File: src/rtl/affine_pkg.sv
// rtl/affine_pkg.sv - shared types, widths and states for the affine job controller
package affine_pkg;

  localparam int MV_W    = 13;
  localparam int COORD_W = 12;
  localparam int SIZE_W  = 9;
  localparam int COST_W  = 21;
  localparam int LAMB_W  = 9;
  localparam int MODE_W  = 3;

  localparam logic [COST_W-1:0] COST_MAX = {COST_W{1'b1}};

  typedef struct packed {
    logic signed [MV_W-1:0] mv_lt_x;
    logic signed [MV_W-1:0] mv_lt_y;
    logic signed [MV_W-1:0] mv_rt_x;
    logic signed [MV_W-1:0] mv_rt_y;
    logic signed [MV_W-1:0] mv_lb_x;
    logic signed [MV_W-1:0] mv_lb_y;
    logic [COORD_W-1:0]     ipu_x;
    logic [COORD_W-1:0]     ipu_y;
    logic [SIZE_W-1:0]      ipu_w;
    logic [SIZE_W-1:0]      ipu_h;
    logic                   iref_scale;
    logic                   large_mv_grad;
    logic [COST_W-1:0]      bits;
    logic [LAMB_W-1:0]      lamb;
    logic [COST_W-1:0]      rdcost_hevc;
  } affine_job_t;

  typedef enum logic [2:0] {
    ST_IDLE,
    ST_LOAD,
    ST_GAP,
    ST_CALC,
    ST_WAIT,
    ST_RESP
  } ctrl_state_t;

endpackage

File: src/rtl/affine_job_ctrl_if.sv
// rtl/affine_job_ctrl_if.sv - job, core and result signals of the affine job controller
interface affine_job_ctrl_if;
  import affine_pkg::*;

  logic                job_valid;
  logic                job_ready;
  affine_job_t         job;
  affine_job_t         aff_job;
  logic                aff_start_load;
  logic                aff_start_calc;
  logic                aff_done;
  logic [COST_W-1:0]   aff_cost_min;
  logic [MODE_W-1:0]   aff_mode;
  logic                res_valid;
  logic                res_ready;
  logic [COST_W-1:0]   res_cost;
  logic [MODE_W-1:0]   res_mode;
  logic                res_timeout;
  logic                busy;
  logic [15:0]         job_count;

  // slave is the controller; master is the job source, core and result consumer
  modport slave (
    input  job_valid, job, aff_done, aff_cost_min, aff_mode, res_ready,
    output job_ready, aff_job, aff_start_load, aff_start_calc,
           res_valid, res_cost, res_mode, res_timeout, busy, job_count
  );

  modport master (
    output job_valid, job, aff_done, aff_cost_min, aff_mode, res_ready,
    input  job_ready, aff_job, aff_start_load, aff_start_calc,
           res_valid, res_cost, res_mode, res_timeout, busy, job_count
  );

endinterface

File: src/rtl/affine_watchdog.sv
// rtl/affine_watchdog.sv - WAIT-state cycle watchdog, built only with AFFINE_TIMEOUT_EN
`ifdef AFFINE_TIMEOUT_EN
module affine_watchdog #(
  parameter int WAIT_MAX = 4095
) (
  input  logic clk,
  input  logic rst,
  input  logic en,
  output logic expired
);

  localparam logic [11:0] LAST = 12'(WAIT_MAX - 1);

  logic [11:0] cnt_q, cnt_d;

  // Counter restarts from zero whenever the controller is outside WAIT
  always_comb begin
    cnt_d = '0;
    if (en) cnt_d = cnt_q + 12'd1;
  end

  always_ff @(posedge clk or posedge rst) begin
    if (rst) cnt_q <= '0;
    else     cnt_q <= cnt_d;
  end

  assign expired = en && (cnt_q == LAST);

endmodule
`endif

File: src/rtl/affine_job_ctrl.sv
// rtl/affine_job_ctrl.sv - load/calc sequencer and result holder for the affine core
// Optional WAIT watchdog enabled by AFFINE_TIMEOUT_EN.
module affine_job_ctrl
  import affine_pkg::*;
#(
  parameter int LOAD_GAP = 1,
  parameter int WAIT_MAX = 4095
) (
  input logic         clk,
  input logic         rst,
  affine_job_ctrl_if.slave bus
);

  if (LOAD_GAP < 1 || LOAD_GAP > 15) begin : g_bad_gap
    $error("LOAD_GAP must be 1..15");
  end
  if (WAIT_MAX < 1 || WAIT_MAX > 4095) begin : g_bad_wait
    $error("WAIT_MAX must be 1..4095");
  end

  localparam logic [3:0] GAP_LAST = 4'(LOAD_GAP - 1);

  ctrl_state_t       state_q, state_d;
  logic [3:0]        gap_q, gap_d;
  affine_job_t       job_q, job_d;
  logic [COST_W-1:0] res_cost_q, res_cost_d;
  logic [MODE_W-1:0] res_mode_q, res_mode_d;
  logic              res_timeout_q, res_timeout_d;
  logic [15:0]       job_count_q, job_count_d;
  logic              wd_expired;

`ifdef AFFINE_TIMEOUT_EN
  affine_watchdog #(
    .WAIT_MAX (WAIT_MAX)
  ) u_watchdog (
    .clk     (clk),
    .rst     (rst),
    .en      (state_q == ST_WAIT),
    .expired (wd_expired)
  );
`else
  assign wd_expired = 1'b0;
`endif

  always_comb begin
    state_d       = state_q;
    gap_d         = gap_q;
    job_d         = job_q;
    res_cost_d    = res_cost_q;
    res_mode_d    = res_mode_q;
    res_timeout_d = res_timeout_q;
    job_count_d   = job_count_q;
    case (state_q)
      ST_IDLE: begin
        if (bus.job_valid) begin
          job_d   = bus.job;
          state_d = ST_LOAD;
        end
      end
      ST_LOAD: begin
        gap_d   = '0;
        state_d = ST_GAP;
      end
      ST_GAP: begin
        if (gap_q == GAP_LAST) state_d = ST_CALC;
        else                   gap_d   = gap_q + 4'd1;
      end
      ST_CALC: state_d = ST_WAIT;
      ST_WAIT: begin
        // A done coinciding with watchdog expiry is a real result
        if (bus.aff_done) begin
          res_cost_d    = bus.aff_cost_min;
          res_mode_d    = bus.aff_mode;
          res_timeout_d = 1'b0;
          state_d       = ST_RESP;
        end else if (wd_expired) begin
          res_cost_d    = COST_MAX;
          res_mode_d    = '0;
          res_timeout_d = 1'b1;
          state_d       = ST_RESP;
        end
      end
      ST_RESP: begin
        if (bus.res_ready) begin
          job_count_d = job_count_q + 16'd1;
          state_d     = ST_IDLE;
        end
      end
      default: state_d = ST_IDLE;
    endcase
  end

  always_ff @(posedge clk or posedge rst) begin
    if (rst) begin
      state_q       <= ST_IDLE;
      gap_q         <= '0;
      job_q         <= '0;
      res_cost_q    <= '0;
      res_mode_q    <= '0;
      res_timeout_q <= 1'b0;
      job_count_q   <= '0;
    end else begin
      state_q       <= state_d;
      gap_q         <= gap_d;
      job_q         <= job_d;
      res_cost_q    <= res_cost_d;
      res_mode_q    <= res_mode_d;
      res_timeout_q <= res_timeout_d;
      job_count_q   <= job_count_d;
    end
  end

  assign bus.job_ready      = (state_q == ST_IDLE);
  assign bus.busy           = (state_q != ST_IDLE);
  assign bus.aff_start_load = (state_q == ST_LOAD);
  assign bus.aff_start_calc = (state_q == ST_CALC);
  assign bus.res_valid      = (state_q == ST_RESP);
  assign bus.aff_job        = job_q;
  assign bus.res_cost       = res_cost_q;
  assign bus.res_mode       = res_mode_q;
  assign bus.res_timeout    = res_timeout_q;
  assign bus.job_count      = job_count_q;

endmodule
File: src/flat_wrapper.sv
// flat-port wrapper written by rule: the top's interface ports become plain ports
module affine_job_ctrl_flat import affine_pkg::*;
#(
  parameter int LOAD_GAP = 1,
  parameter int WAIT_MAX = 4095
)
  (clk, rst, bus_job_valid, bus_job, bus_aff_done, bus_aff_cost_min, bus_aff_mode, bus_res_ready, bus_job_ready, bus_aff_job, bus_aff_start_load, bus_aff_start_calc, bus_res_valid, bus_res_cost, bus_res_mode, bus_res_timeout, bus_busy, bus_job_count);
  affine_job_ctrl_if bus_i ();
  input logic clk;
  input logic rst;
  input wire logic [$bits(bus_i.job_valid)-1:0] bus_job_valid;
  input wire logic [$bits(bus_i.job)-1:0] bus_job;
  input wire logic [$bits(bus_i.aff_done)-1:0] bus_aff_done;
  input wire logic [$bits(bus_i.aff_cost_min)-1:0] bus_aff_cost_min;
  input wire logic [$bits(bus_i.aff_mode)-1:0] bus_aff_mode;
  input wire logic [$bits(bus_i.res_ready)-1:0] bus_res_ready;
  output wire logic [$bits(bus_i.job_ready)-1:0] bus_job_ready;
  output wire logic [$bits(bus_i.aff_job)-1:0] bus_aff_job;
  output wire logic [$bits(bus_i.aff_start_load)-1:0] bus_aff_start_load;
  output wire logic [$bits(bus_i.aff_start_calc)-1:0] bus_aff_start_calc;
  output wire logic [$bits(bus_i.res_valid)-1:0] bus_res_valid;
  output wire logic [$bits(bus_i.res_cost)-1:0] bus_res_cost;
  output wire logic [$bits(bus_i.res_mode)-1:0] bus_res_mode;
  output wire logic [$bits(bus_i.res_timeout)-1:0] bus_res_timeout;
  output wire logic [$bits(bus_i.busy)-1:0] bus_busy;
  output wire logic [$bits(bus_i.job_count)-1:0] bus_job_count;
  assign bus_i.job_valid = bus_job_valid;
  assign bus_i.job = bus_job;
  assign bus_i.aff_done = bus_aff_done;
  assign bus_i.aff_cost_min = bus_aff_cost_min;
  assign bus_i.aff_mode = bus_aff_mode;
  assign bus_i.res_ready = bus_res_ready;
  assign bus_job_ready = bus_i.job_ready;
  assign bus_aff_job = bus_i.aff_job;
  assign bus_aff_start_load = bus_i.aff_start_load;
  assign bus_aff_start_calc = bus_i.aff_start_calc;
  assign bus_res_valid = bus_i.res_valid;
  assign bus_res_cost = bus_i.res_cost;
  assign bus_res_mode = bus_i.res_mode;
  assign bus_res_timeout = bus_i.res_timeout;
  assign bus_busy = bus_i.busy;
  assign bus_job_count = bus_i.job_count;
  affine_job_ctrl #(.LOAD_GAP(LOAD_GAP), .WAIT_MAX(WAIT_MAX)) u_core (.clk(clk), .rst(rst), .bus(bus_i));
endmodule
File: config.mk
export PLATFORM = ihp-sg13g2
export DESIGN_NAME = affine_job_ctrl_flat
export DESIGN_NICKNAME = d
export VERILOG_FILES = /design/src/rtl/affine_pkg.sv /design/src/rtl/affine_job_ctrl_if.sv /design/src/rtl/affine_watchdog.sv /design/src/rtl/affine_job_ctrl.sv /design/src/flat_wrapper.sv
export SDC_FILE = /design/constraint.sdc
export NUM_CORES = 1
export LEC_CHECK = 0
export BUFFER_PORTS_ARGS = -buffer_cell sg13g2_buf_2
export CAP_MARGIN = 30
export CORE_MARGIN = 25
export CORE_UTILIZATION = 52
export CTS_BUF_LIST = sg13g2_buf_16
export DETAILED_ROUTE_END_ITERATION = 16
export GPL_ROUTABILITY_DRIVEN = 1
export PLACE_DENSITY_LB_ADDON = 0.25
export RECOVER_POWER = 25
export SYNTH_ARGS = -nofsm -noshare
export SYNTH_HDL_FRONTEND = slang
export SYNTH_HIERARCHICAL = 1
export SYNTH_SLANG_ARGS = --single-unit
File: constraint.sdc
create_clock -name clk -period 12.45 [get_ports clk]
set_clock_uncertainty 0.2 [all_clocks]
set_input_delay 0.6225 -clock clk [delete_from_list [all_inputs] [get_ports clk]]
set_output_delay 0.6225 -clock clk [all_outputs]
set_load 0.05 [all_outputs]
==> results of run 1 <==
## stage by stage
stage	total power, mW	hold slack (ns)	setup WS [ns]
global placement	2.73	0.0695	10.14
CTS	3.32	0.0832	10.39
finish	3.27	0.0798	10.39
global route	3.38	0.0900	10.19
floorplan	2.38	0.105	7.70
detailed placement	2.74	0.0744	10.13
## state kept, by name, summed over array words and instances (netlist names)
register,flops
u_core/bus.aff_job,173
u_core/gap_q,4
u_core/bus.res_cost,21
u_core/bus.job_count,16
u_core/bus.res_mode,3
u_core/state_q,3
## critical path: stages (launching register included)
cell,delay (ns)
dfrbpq_1,0.24
nor3_1,0.24
nand2_1,0.18
buf_1,0.19
buf_1,0.14
buf_1,0.14
buf_1,0.19
buf_1,0.23
mux2_1,0.19
## worst max-delay path by stage
stage | startpoint | endpoint | slack [ns] | cells after the start
2_1_floorplan | rst | u_core/bus.aff_job[0] | 7.70 | 1
3_3_place_gp | bus_job_valid | u_core/bus.aff_job[150] | 10.14 | 8
3_5_place_dp | bus_job_valid | u_core/bus.aff_job[139] | 10.13 | 8
4_1_cts | bus_job_valid | u_core/bus.aff_job[139] | 10.39 | 8
5_1_grt | u_core/state_q[1] | u_core/bus.aff_job[103] | 10.19 | 8
6_report | u_core/state_q[1] | u_core/bus.aff_job[103] | 10.39 | 8
## power by group
group	internal [mW]	total (mW)	switching, mW
logic	0.392	1.18	0.787
registers	1.41	1.52	0.110
clock network	0.386	0.578	0.191
## kinds of logic (layout without fill, tap and decap cells)
kind of cell / count (synthesis) / after routing / share of synthesized area
flip-flops: 220 / 220 / 0.689
multiplexers: 198 / 198 / 0.230
AND/OR/NAND/NOR: 45 / 45 / 0.0269
buffers and inverters: 36 / 529 / 0.0296
XOR/XNOR: 19 / 19 / 0.0176
AO/OA/AOI/OAI: 10 / 10 / 0.00626
other: 1 / 1 / 0.000464
## synth_stat cells (all sizes together)
cell type	n
nand2b	1
nand3	7
and2	4
nand3b	1
dfrbpq	220
a22oi	2
inv	7
xor2	5
buf	29
nor2b	2
a21oi	3
nand4	5
nor2	8
and4	1
a21o	1
tielo	1
nor4	3
mux2	198
o21ai	4
xnor2	14
nand2	8
nor3	5
## routing by layer
layer	global-route usage	up-vias
Metal5	0	-
Metal4	0	0
Metal3	0.177	28
Metal2	0.210	2691
Metal1	-	3026
## layout by cell type, fill, tap and decap left out, types with 3 or more instances in the layout
cell      instances
a21oi_1           3
and2_1            4
buf_1           151
buf_16           33
buf_2           337
dfrbpq_1        220
inv_1             6
mux2_1          198
nand2_1           8
nand3_1           7
nand4_1           5
nor2_1            8
nor3_1            5
o21ai_1           4
xnor2_1          14
xor2_1            5
## final cells by class
type                    instances  area [µm²]
clock buffers                  33        1500
clock inverters                 1        10.9
fillers                      1245        8530
inverters                       7        39.9
multi-input cells             272        4380
flip-flops and latches        220       10800
tie cells                       1        7.26
repair buffers                488        4150
==> reports/metrics.yaml, run 1 <==
grt_pass1_wl_mm: 53.4
place_congestion: 0.631
postCtsSetupRepairBufs: 0
cp.arrival_ns: 1.99
die_w_um: 223
core_um2: 29400
finalCritPeriodShare: 0.166
clkTransAtPathRegs_ns: 0.02
drv_fanout: 0
min-delay-path-class: "flip-flop to flip-flop"
wl_metal3_mm: 19.3
holdPathEnd: "u_core/bus.job_count[15]"
drc: 0
synth-seq-area-share: 0.689
first_global_vias: 6488
placed_area_um2: 19500
synth_area_um2: 15600
power.leakage_nw: 715
start_util: 0.532
cts.sinks: 220
grt_usage: 0.0963
synth_cell_types: 29
hold_depth: 1
top_layer_used: "Metal4"
reg2reg_depth: 8
metal2Wirelength_mm: 18.3
p_per_area_nw_per_um2: 157
dp_hpwl_mm: 32.2
cts_tree: "done"
tightest_slew_ns: 0.270
drive_gt1_frac: 0.365
route.detailed.wl_per_inst_um: 37.0
synth.net_count: 731
port_buffers: 419
avgSynthCellArea_um2: 29.6
ys_seq_elements: 220
antennaDiodeCount: 0
ios: 421
ctsHtreeMaxLevel: 2
reg2reg_to: "u_core/bus.aff_job[103]"
cap_violations: 0
synth_top_cell_area_share: 0.689
r2r_slack_ns: 10.39
ys_top_cells_by_area: "dfrbpq_1 (69%), mux2_1 (23%), buf_4 (1.9%)"
cts_buffer_depth: 3
dieArea_um2: 49900
end_kind: "flip-flop"
timing.fmax_mhz: 485
maxSlewHeadroom: 0.892
drt-initial-drc-count: 180
finish.net_count: 1225
cp.required_ns: 12.37
clock_latency_ns: 0.24
fin_setup_tns_ns: 0
vias: 5745
ctsResizeCount: 0
crit_fanout: 8
antenna_found_initial: 0
num_tap_cells: 0
ir_drop_v: 0.00103
period_minus_slack_ns: 2.06
final_area_um2: 20900
cts_hold_buf: 0
viasPerCell: 5.62
synthCells: 529
r2r_start: "u_core/state_q[1]"
drt_wl_total_mm: 37.8
criticalPathCategory: "flip-flop to flip-flop"
grt_max_degree: 9
overflow: 0
rsz0062_at_grt: "no"
die_height_um: 223
metal4_length_um: 127
setup_viol: 0
numCtsBuffers: 33
min_from: "u_core/bus.job_count[15]"
area_growth_pct: 33.5
instances_no_fill: 1022
ant_nets: 0
yosysWarnings: 4
finish.utilization: 0.710
yosysTopAreaCell: "dfrbpq_1"
dr.pass1.iters: 4
std_cell_rows: 45
root_buffer: "buf_16"
critPathLaunchType: "flip-flop"
slew_violations: 0
finalHoldViolations: 0
place_inst: 988
status: "finished clean"
Note: power is estimated with default switching activity, not from simulation.
==> inputs of run 2 (changes only) <==
--- a/config.mk
+++ b/config.mk
@@ -5,10 +5,11 @@
 export SDC_FILE = /design/constraint.sdc
 export NUM_CORES = 1
 export LEC_CHECK = 0
+export ABC_AREA = 1
 export BUFFER_PORTS_ARGS = -buffer_cell sg13g2_buf_2
 export CAP_MARGIN = 30
 export CORE_MARGIN = 25
-export CORE_UTILIZATION = 52
+export CORE_UTILIZATION = 48
 export CTS_BUF_LIST = sg13g2_buf_16
 export DETAILED_ROUTE_END_ITERATION = 16
 export GPL_ROUTABILITY_DRIVEN = 1
==> constraint.sdc (replaced) <==
create_clock -name clk -period 2.2 [get_ports clk]
set_clock_uncertainty 0.2 [all_clocks]
set_input_delay 0.11 -clock clk [delete_from_list [all_inputs] [get_ports clk]]
set_output_delay 0.11 -clock clk [all_outputs]
set_load 0.05 [all_outputs]
==> run 2 against run 1 <==
Flip-flop and latch count is the same. Largest cell class unchanged. Area after synthesis fell by 1.6%. Combinational power rose to 6.1 times the previous value. Final area rose by 16%. Via count up 26%. Hold slack worse by 0.037 ns. Global-route usage grew 2.6 points. Clock power rose to 5.8 times the previous value. Synthesized cell count grew 1.3%. Critical path type is now input pin to flip-flop.
==> reports/metrics.yaml, run 2 <==
status: "finished clean"
slew_violations: 0  # unchanged
synth_compound_area_frac: 0.00531  # -0.000952
placed_area_um2: 19600  # +0.20%
min-delay-path-class: "input pin to flip-flop"
drv_fanout: 0  # unchanged
finalCritPeriodShare: 0.838
first_global_vias: 7705  # +19%
vias: 7240  # +26%
p_per_area_nw_per_um2: 792  # +400%
yosysMostFrequentCell: "dfrbpq_1"
dr.pass1.iters: 4  # unchanged
cap_violations: 0  # unchanged
net-switching-power_mw: 6.56  # +500%
clock_latency_ns: 0.25  # about the same
clkTransAtPathRegs_ns: 0.03  # about the same
synthMuxAreaShare: 0.232  # +0.00267
core_um2: 31000  # +5.3%
synth_xor_xnor_area_share: 0.0113  # -0.00631
synth_cell_types: 22  # -24%
sw_frac_of_total: 0.341  # +0.00874
drt-initial-drc-count: 420  # +130%
critPathLaunchType: "input pin"
numCtsBuffers: 33  # unchanged
drc: 0  # unchanged
port_buffers: 419  # unchanged
ctsHtreeMaxLevel: 2  # unchanged
setup_viol: 0  # unchanged
route.detailed.wl_per_inst_um: 40.1  # +8.6%
die_height_um: 229  # +2.5%
ys_seq_elements: 220  # unchanged
grt_pass1_wl_mm: 69.1  # +29%
finish.net_count: 1441  # +18%
grt_usage: 0.122  # +0.0259
reg2reg_to: "u_core/bus.job_count[15]"
die_w_um: 229  # +2.5%
cp.required_ns: 2.12  # -10.25 ns
total_power_mw: 19.2  # +490%
reg2reg_depth: 7  # -1
fin_setup_tns_ns: 0  # unchanged
avgSynthCellArea_um2: 28.7  # -2.9%
comb_power_share: 0.374  # +0.014
largest_reg_flops: 173  # unchanged
area_growth_pct: 58.0
clock_power_share: 0.174  # -0.002
synth_comb_area_leader: "multiplexers"
crit_fanout: 6  # -2
rsz0062_at_grt: "no"
power_frac_seq: 0.452  # -0.012
finalHoldViolations: 0  # unchanged
ys_top_cells_by_area: "dfrbpq_1 (70%), mux2_1 (23%), buf_1 (1.1%)"
start_util: 0.497  # -0.0353
tightest_slew_ns: 0.357  # +0.0868 ns
ir_drop_v: 0.00782  # +660%
std_cell_rows: 46  # +2.2%
yosys.area_share.simple: 0.0296  # +0.00269
criticalPathCategory: "input pin to flip-flop"
overflow: 0  # unchanged
num_tap_cells: 0  # unchanged
drt_wl_total_mm: 49.7  # +32%
cp.arrival_ns: 1.77  # -0.22 ns
timing.fmax_mhz: 542
ant_nets: 0  # unchanged
cts_tree: "done"
power.leakage_nw: 710  # -0.66%
ios: 421  # unchanged
yosysTopAreaCell: "dfrbpq_1"
layout_commonest_cell: "buf_2"
synthCells: 536  # +1.3%
end_kind: "flip-flop"
antenna_found_initial: 0  # unchanged
root_buffer: "buf_16"
yosysWarnings: 4  # unchanged
r2r_slack_ns: 0.41  # -9.98 ns
yosys_most_used_dff: "dfrbpq_1"
endpoint: "u_core/bus.job_count[15]"
synth_top_cell_area_share: 0.701  # +0.0115
internal_power_mw: 12.7  # +480%
cts_buffer_depth: 3  # unchanged
fillers: 975  # -22%
r2r_start: "u_core/state_q[1]"
cts.sinks: 220  # unchanged
synth_area_um2: 15400  # -1.6%
viasPerCell: 5.85  # +4.0%
drive_gt1_frac: 0.366  # +0.000942
place_congestion: 0.624  # -1.2%
antennaDiodeCount: 0  # unchanged
final_cell_mix: "buf_2 (414), dfrbpq_1 (220), dlygate4sd3_1 (200)"
final_area_um2: 24300  # +16%
dp_hpwl_mm: 33.0  # +2.3%
netlist_top_cells_count: "dfrbpq_1 (220), mux2_1 (197), buf_1 (23), inv_1 (18), nand2_1 (18)"
synth.net_count: 738  # +0.96%
grt_max_degree: 9  # unchanged
ctsResizeCount: 0  # unchanged
worstSetupStartpoint: "bus_res_ready"
synth-seq-area-share: 0.701  # +0.0115
dieArea_um2: 52400  # +5.1%
period_minus_slack_ns: 1.84
maxSlewHeadroom: 0.858  # -0.0346
[run 2: cell count changes after synthesis, moves of 2 or more]
cell	delta
inv_1	+12
a21oi_1	+2
nand2_1	+10
buf_4	-21
nor4_1	-2
nor2b_1	+2
nand3_1	-2
nand2b_1	+3
buf_1	+20
a22oi_1	-2
xnor2_1	-6
nor2_1	+3
and2_1	-3
buf_2	-3
[run 2: worst max-delay path, stage by stage]
cell	delay (ns)
dlygate4sd3_1	0.36
buf_2	0.09
nand4_1	0.22
nor2_2	0.16
nand4_1	0.23
nor3_2	0.25
nand4_1	0.21
xnor2_1	0.13
[run 2: kinds of logic (layout without fill, tap and decap cells)]
logic type,after synthesis,after routing
buf+inv,43,745
mux,197,197
other cells,1,1
xor+xnor,12,12
simple gates,54,54
flops,220,220
compound gates,9,9
[run 2: area by class of cell]
cell class,instances,area (µm²),share of cell area
Clock inverter,1,10.9,0.000448
Clock buffer,33,1500,0.0616
Tie cell,1,7.26,0.000299
Timing Repair Buffer,692,7600,0.313
Sequential cell,220,10800,0.444
Multi-Input combinational cell,272,4290,0.176
Inverter,19,116,0.00478
[run 2: metrics by stage]
step                      hold WS (ns)  std cells  setup WS [ns]  utilization
final                           0.0427       1238          0.356        0.785
after global routing            0.0429       1238          0.228        0.785
after CTS                      0.00711       1238          0.426        0.786
after detailed placement        0.0800       1004          0.467        0.631
after global placement          0.0785       1004          0.550        0.631
after floorplan                 0.0413        536          0.319            -
[run 2: power by group through the flow]
stage | combinational (mW) | sequential, mW | clock, mW
floorplan | 1.71 | 11.5 | 0
global placement | 6.75 | 8.59 | 0
detailed placement | 6.78 | 8.62 | 0
CTS | 7.05 | 8.60 | 3.32
global route | 7.45 | 8.82 | 3.49
finish | 7.19 | 8.70 | 3.35
[run 2: worst min-delay path by stage]
stage                                        start                        to  depth (start not counted)
final                                 bus_aff_done         u_core/state_q[2]                          4
after global routing                  bus_aff_done         u_core/state_q[2]                          4
after CTS                             bus_aff_done         u_core/state_q[2]                          4
after detailed placement  u_core/bus.job_count[15]  u_core/bus.job_count[15]                          1
after global placement    u_core/bus.job_count[15]  u_core/bus.job_count[15]                          1
after floorplan               bus_aff_cost_min[16]   u_core/bus.res_cost[16]                          1
[run 2: per-layer routing]
layer,up-vias,wire length [µm],track usage
Metal5,-,50,0.000402
Metal4,2,1190,0.00177
Metal3,174,21800,0.187
Metal2,3611,26600,0.313
Metal1,3453,-,-
[run 2: timing repair]
item,CTS,global route
hold buffers,200,0
setup buffers,0,0
hold endpoints to repair,202,0
setup endpoints to repair,0,0
==> inputs of run 3 (changes only) <==
--- a/config.mk
+++ b/config.mk
@@ -5,7 +5,7 @@
 export SDC_FILE = /design/constraint.sdc
 export NUM_CORES = 1
 export LEC_CHECK = 0
-export ABC_AREA = 1
+export ABC_AREA = 0
 export BUFFER_PORTS_ARGS = -buffer_cell sg13g2_buf_2
 export CAP_MARGIN = 30
 export CORE_MARGIN = 25
==> constraint.sdc (replaced) <==
create_clock -name clk -period 1.9 [get_ports clk]
set_clock_uncertainty 0.2 [all_clocks]
set_input_delay 0.095 -clock clk [delete_from_list [all_inputs] [get_ports clk]]
set_output_delay 0.095 -clock clk [all_outputs]
set_load 0.05 [all_outputs]
==> run 3 against run 2 <==
Wire length down 4.1%. Global-route usage is 0.78 points lower. Sequential power up 16%. Via count fell by 2.4%. Sequential share of layout area decreased by 0.16 points. Register-to-register slack got worse by 0.09 ns. Critical endpoint is now u_core/bus.res_cost[10]. Largest power group unchanged. Highest routed layer unchanged.
==> reports/metrics.yaml, run 3 (synthesized netlist as in run 1, its figures left out) <==
reg2reg_to: "u_core/bus.res_cost[10]"
largest_reg_flops: 173  # unchanged
overflow: 0  # unchanged
grt_use_metal3: 0.182  # -0.00548
whs_ns: 0.0776  # +0.0349 ns
numCtsBuffers: 33  # unchanged
cpMaxStageDelayCell: "buf_1"
cpMostUsedCell: "buf_1"
ctsHtreeMaxLevel: 2  # unchanged
die_w_um: 230  # +0.65%
clkTransAtPathRegs_ns: 0.02  # about the same
root_buffer: "buf_16"
finalCritPeriodShare: 0.831
drt-initial-drc-count: 382  # -9.0%
criticalPathCategory: "flip-flop to flip-flop"
reg2reg_depth: 5  # -2
layout_commonest_cell: "buf_2"
port_buffers: 419  # unchanged
viasPerCell: 5.73  # -2.0%
final_cell_mix: "buf_2 (425), dfrbpq_1 (220), dlygate4sd3_1 (199)"
die_height_um: 230  # +0.65%
antennaDiodeCount: 0  # unchanged
cts.sinks: 220  # unchanged
endpoint: "u_core/bus.res_cost[10]"
drt_wl_total_mm: 47.6  # -4.1%
r2r_start: "u_core/state_q[0]"
status: "finished clean"
clock_latency_ns: 0.24  # about the same
grt_pass1_wl_mm: 67.7  # -2.0%
sw_frac_of_total: 0.338  # -0.00295
cp.required_ns: 1.82  # -0.30 ns
fin_ws_ns: 0.320  # -0.0357 ns
timing.fmax_mhz: 633
clock_power_share: 0.172  # -0.002
setup_viol: 0  # unchanged
fillers: 1070  # +9.7%
seq_area_um2: 10800  # unchanged
rsz0062_at_grt: "no"
total_power_mw: 22.3  # +16%
net-switching-power_mw: 7.55  # +15%
r2r_slack_ns: 0.32  # -0.09 ns
internal_power_mw: 14.8  # +17%
finalHoldViolations: 0  # unchanged
num_tap_cells: 0  # unchanged
std_cell_rows: 47  # +2.2%
dp_hpwl_mm: 32.7  # -0.75%
dieArea_um2: 53100  # +1.3%
multi_input_area_um2: 4390  # +2.4%
area_growth_pct: 56.0
cap_violations: 0  # unchanged
slew_violations: 0  # unchanged
critPathLaunchType: "flip-flop"
ir_drop_v: 0.0132  # +69%
finish.net_count: 1436  # -0.35%
place_inst: 1000  # -0.40%
grt_usage: 0.114  # -0.00779
tightest_slew_ns: 0.379  # +0.0219 ns
place_congestion: 0.614  # -1.6%
grtUsagemetal2: 0.282  # -0.0311
core_um2: 32000  # +3.3%
min-delay-path-class: "flip-flop to flip-flop"
place_ws_ns: 0.349  # -0.118 ns
first_global_vias: 7730  # +0.32%
drc: 0  # unchanged
vias: 7064  # -2.4%
p_per_area_nw_per_um2: 916  # +16%
grt_max_degree: 9  # unchanged
drv_fanout: 0  # unchanged
comb_power_share: 0.377  # +0.003
end_kind: "flip-flop"
ant_nets: 0  # unchanged
gr-max-usage-layer: "Metal2"
cts_buffer_depth: 3  # unchanged
route.detailed.wl_per_inst_um: 38.6  # -3.7%
cts_tree: "done"
ios: 421  # unchanged
fin_setup_tns_ns: 0  # unchanged
start_util: 0.489  # -0.00769
power.leakage_nw: 764  # +7.5%
cp.arrival_ns: 1.50  # -0.27 ns
crit_path_cell_trace: "buf_1 > inv_1 > and4_1 > buf_1 > mux2_1"
crit_fanout: 8  # +2
maxSlewHeadroom: 0.849  # -0.00873
instances_no_fill: 1233  # -0.40%
grt_util_metal4: 0.00492  # +0.00315
worstSetupStartpoint: "u_core/state_q[0]"
slowest_delay_ns: 0.30  # -0.06 ns
period_minus_slack_ns: 1.58
power_frac_seq: 0.451  # about the same
postCtsSetupRepairBufs: 0  # unchanged
dr.pass1.iters: 4  # unchanged
antenna_found_initial: 0  # unchanged
drive_gt1_frac: 0.376  # +0.0104
## run 3: worst min-delay path by stage
| stage | start | end | slack [ns] | depth (start not counted) |
|---|---|---|---|---|
| global route | u_core/bus.job_count[15] | u_core/bus.job_count[15] | 0.09 | 1 |
| detailed placement | u_core/bus.job_count[15] | u_core/bus.job_count[15] | 0.07 | 1 |
| CTS | rst | u_core/bus.aff_job[61] | 0.01 | 3 |
| global placement | u_core/bus.job_count[15] | u_core/bus.job_count[15] | 0.07 | 1 |
| floorplan | bus_aff_cost_min[16] | u_core/bus.res_cost[16] | 0.02 | 1 |
| finish | u_core/bus.job_count[15] | u_core/bus.job_count[15] | 0.08 | 1 |
## run 3: power groups by stage
stage	registers (mW)	clock network, mW	logic, mW
global placement	9.96	0	7.96
finish	10.1	3.84	8.42
global route	10.2	4.02	8.74
floorplan	13.3	0	2.20
CTS	9.97	3.85	8.28
detailed placement	9.99	0	7.99
## run 3: layout make-up
cell class                      count  area share
Timing Repair Buffer              699       0.314
Tie cell                            1    0.000298
Inverter                            7     0.00164
Clock inverter                      1    0.000446
Sequential cell                   220       0.442
Multi-Input combinational cell    272       0.180
Clock buffer                       33      0.0614
## run 3: worst max-delay path, delay by kind of cell, from the launching register on
| family | cells | cell delay (ns) |
|---|---|---|
| mux | 1 | 0.24 |
| flops | 1 | 0.21 |
| simple gates | 1 | 0.29 |
| buf+inv | 3 | 0.53 |
## run 3: what timing repair did
action / 4_1_cts / 5_1_grt
gates resized for setup: 0 / 0
hold buffers: 199 / 0
hold endpoints to repair: 206 / 0
## run 3: routing by layer
layer | vias to the layer above | wire length (µm)
Metal5 | - | 5
Metal4 | 2 | 1230
Metal3 | 144 | 21300
Metal2 | 3460 | 25100
Metal1 | 3458 | -
## run 3: stage by stage
stage,util,cell area (µm²)
2_1_floorplan,-,15600
3_3_place_gp,0.614,19700
4_1_cts,0.763,24400
3_5_place_dp,0.614,19700
6_report,0.762,24400
5_1_grt,0.762,24400
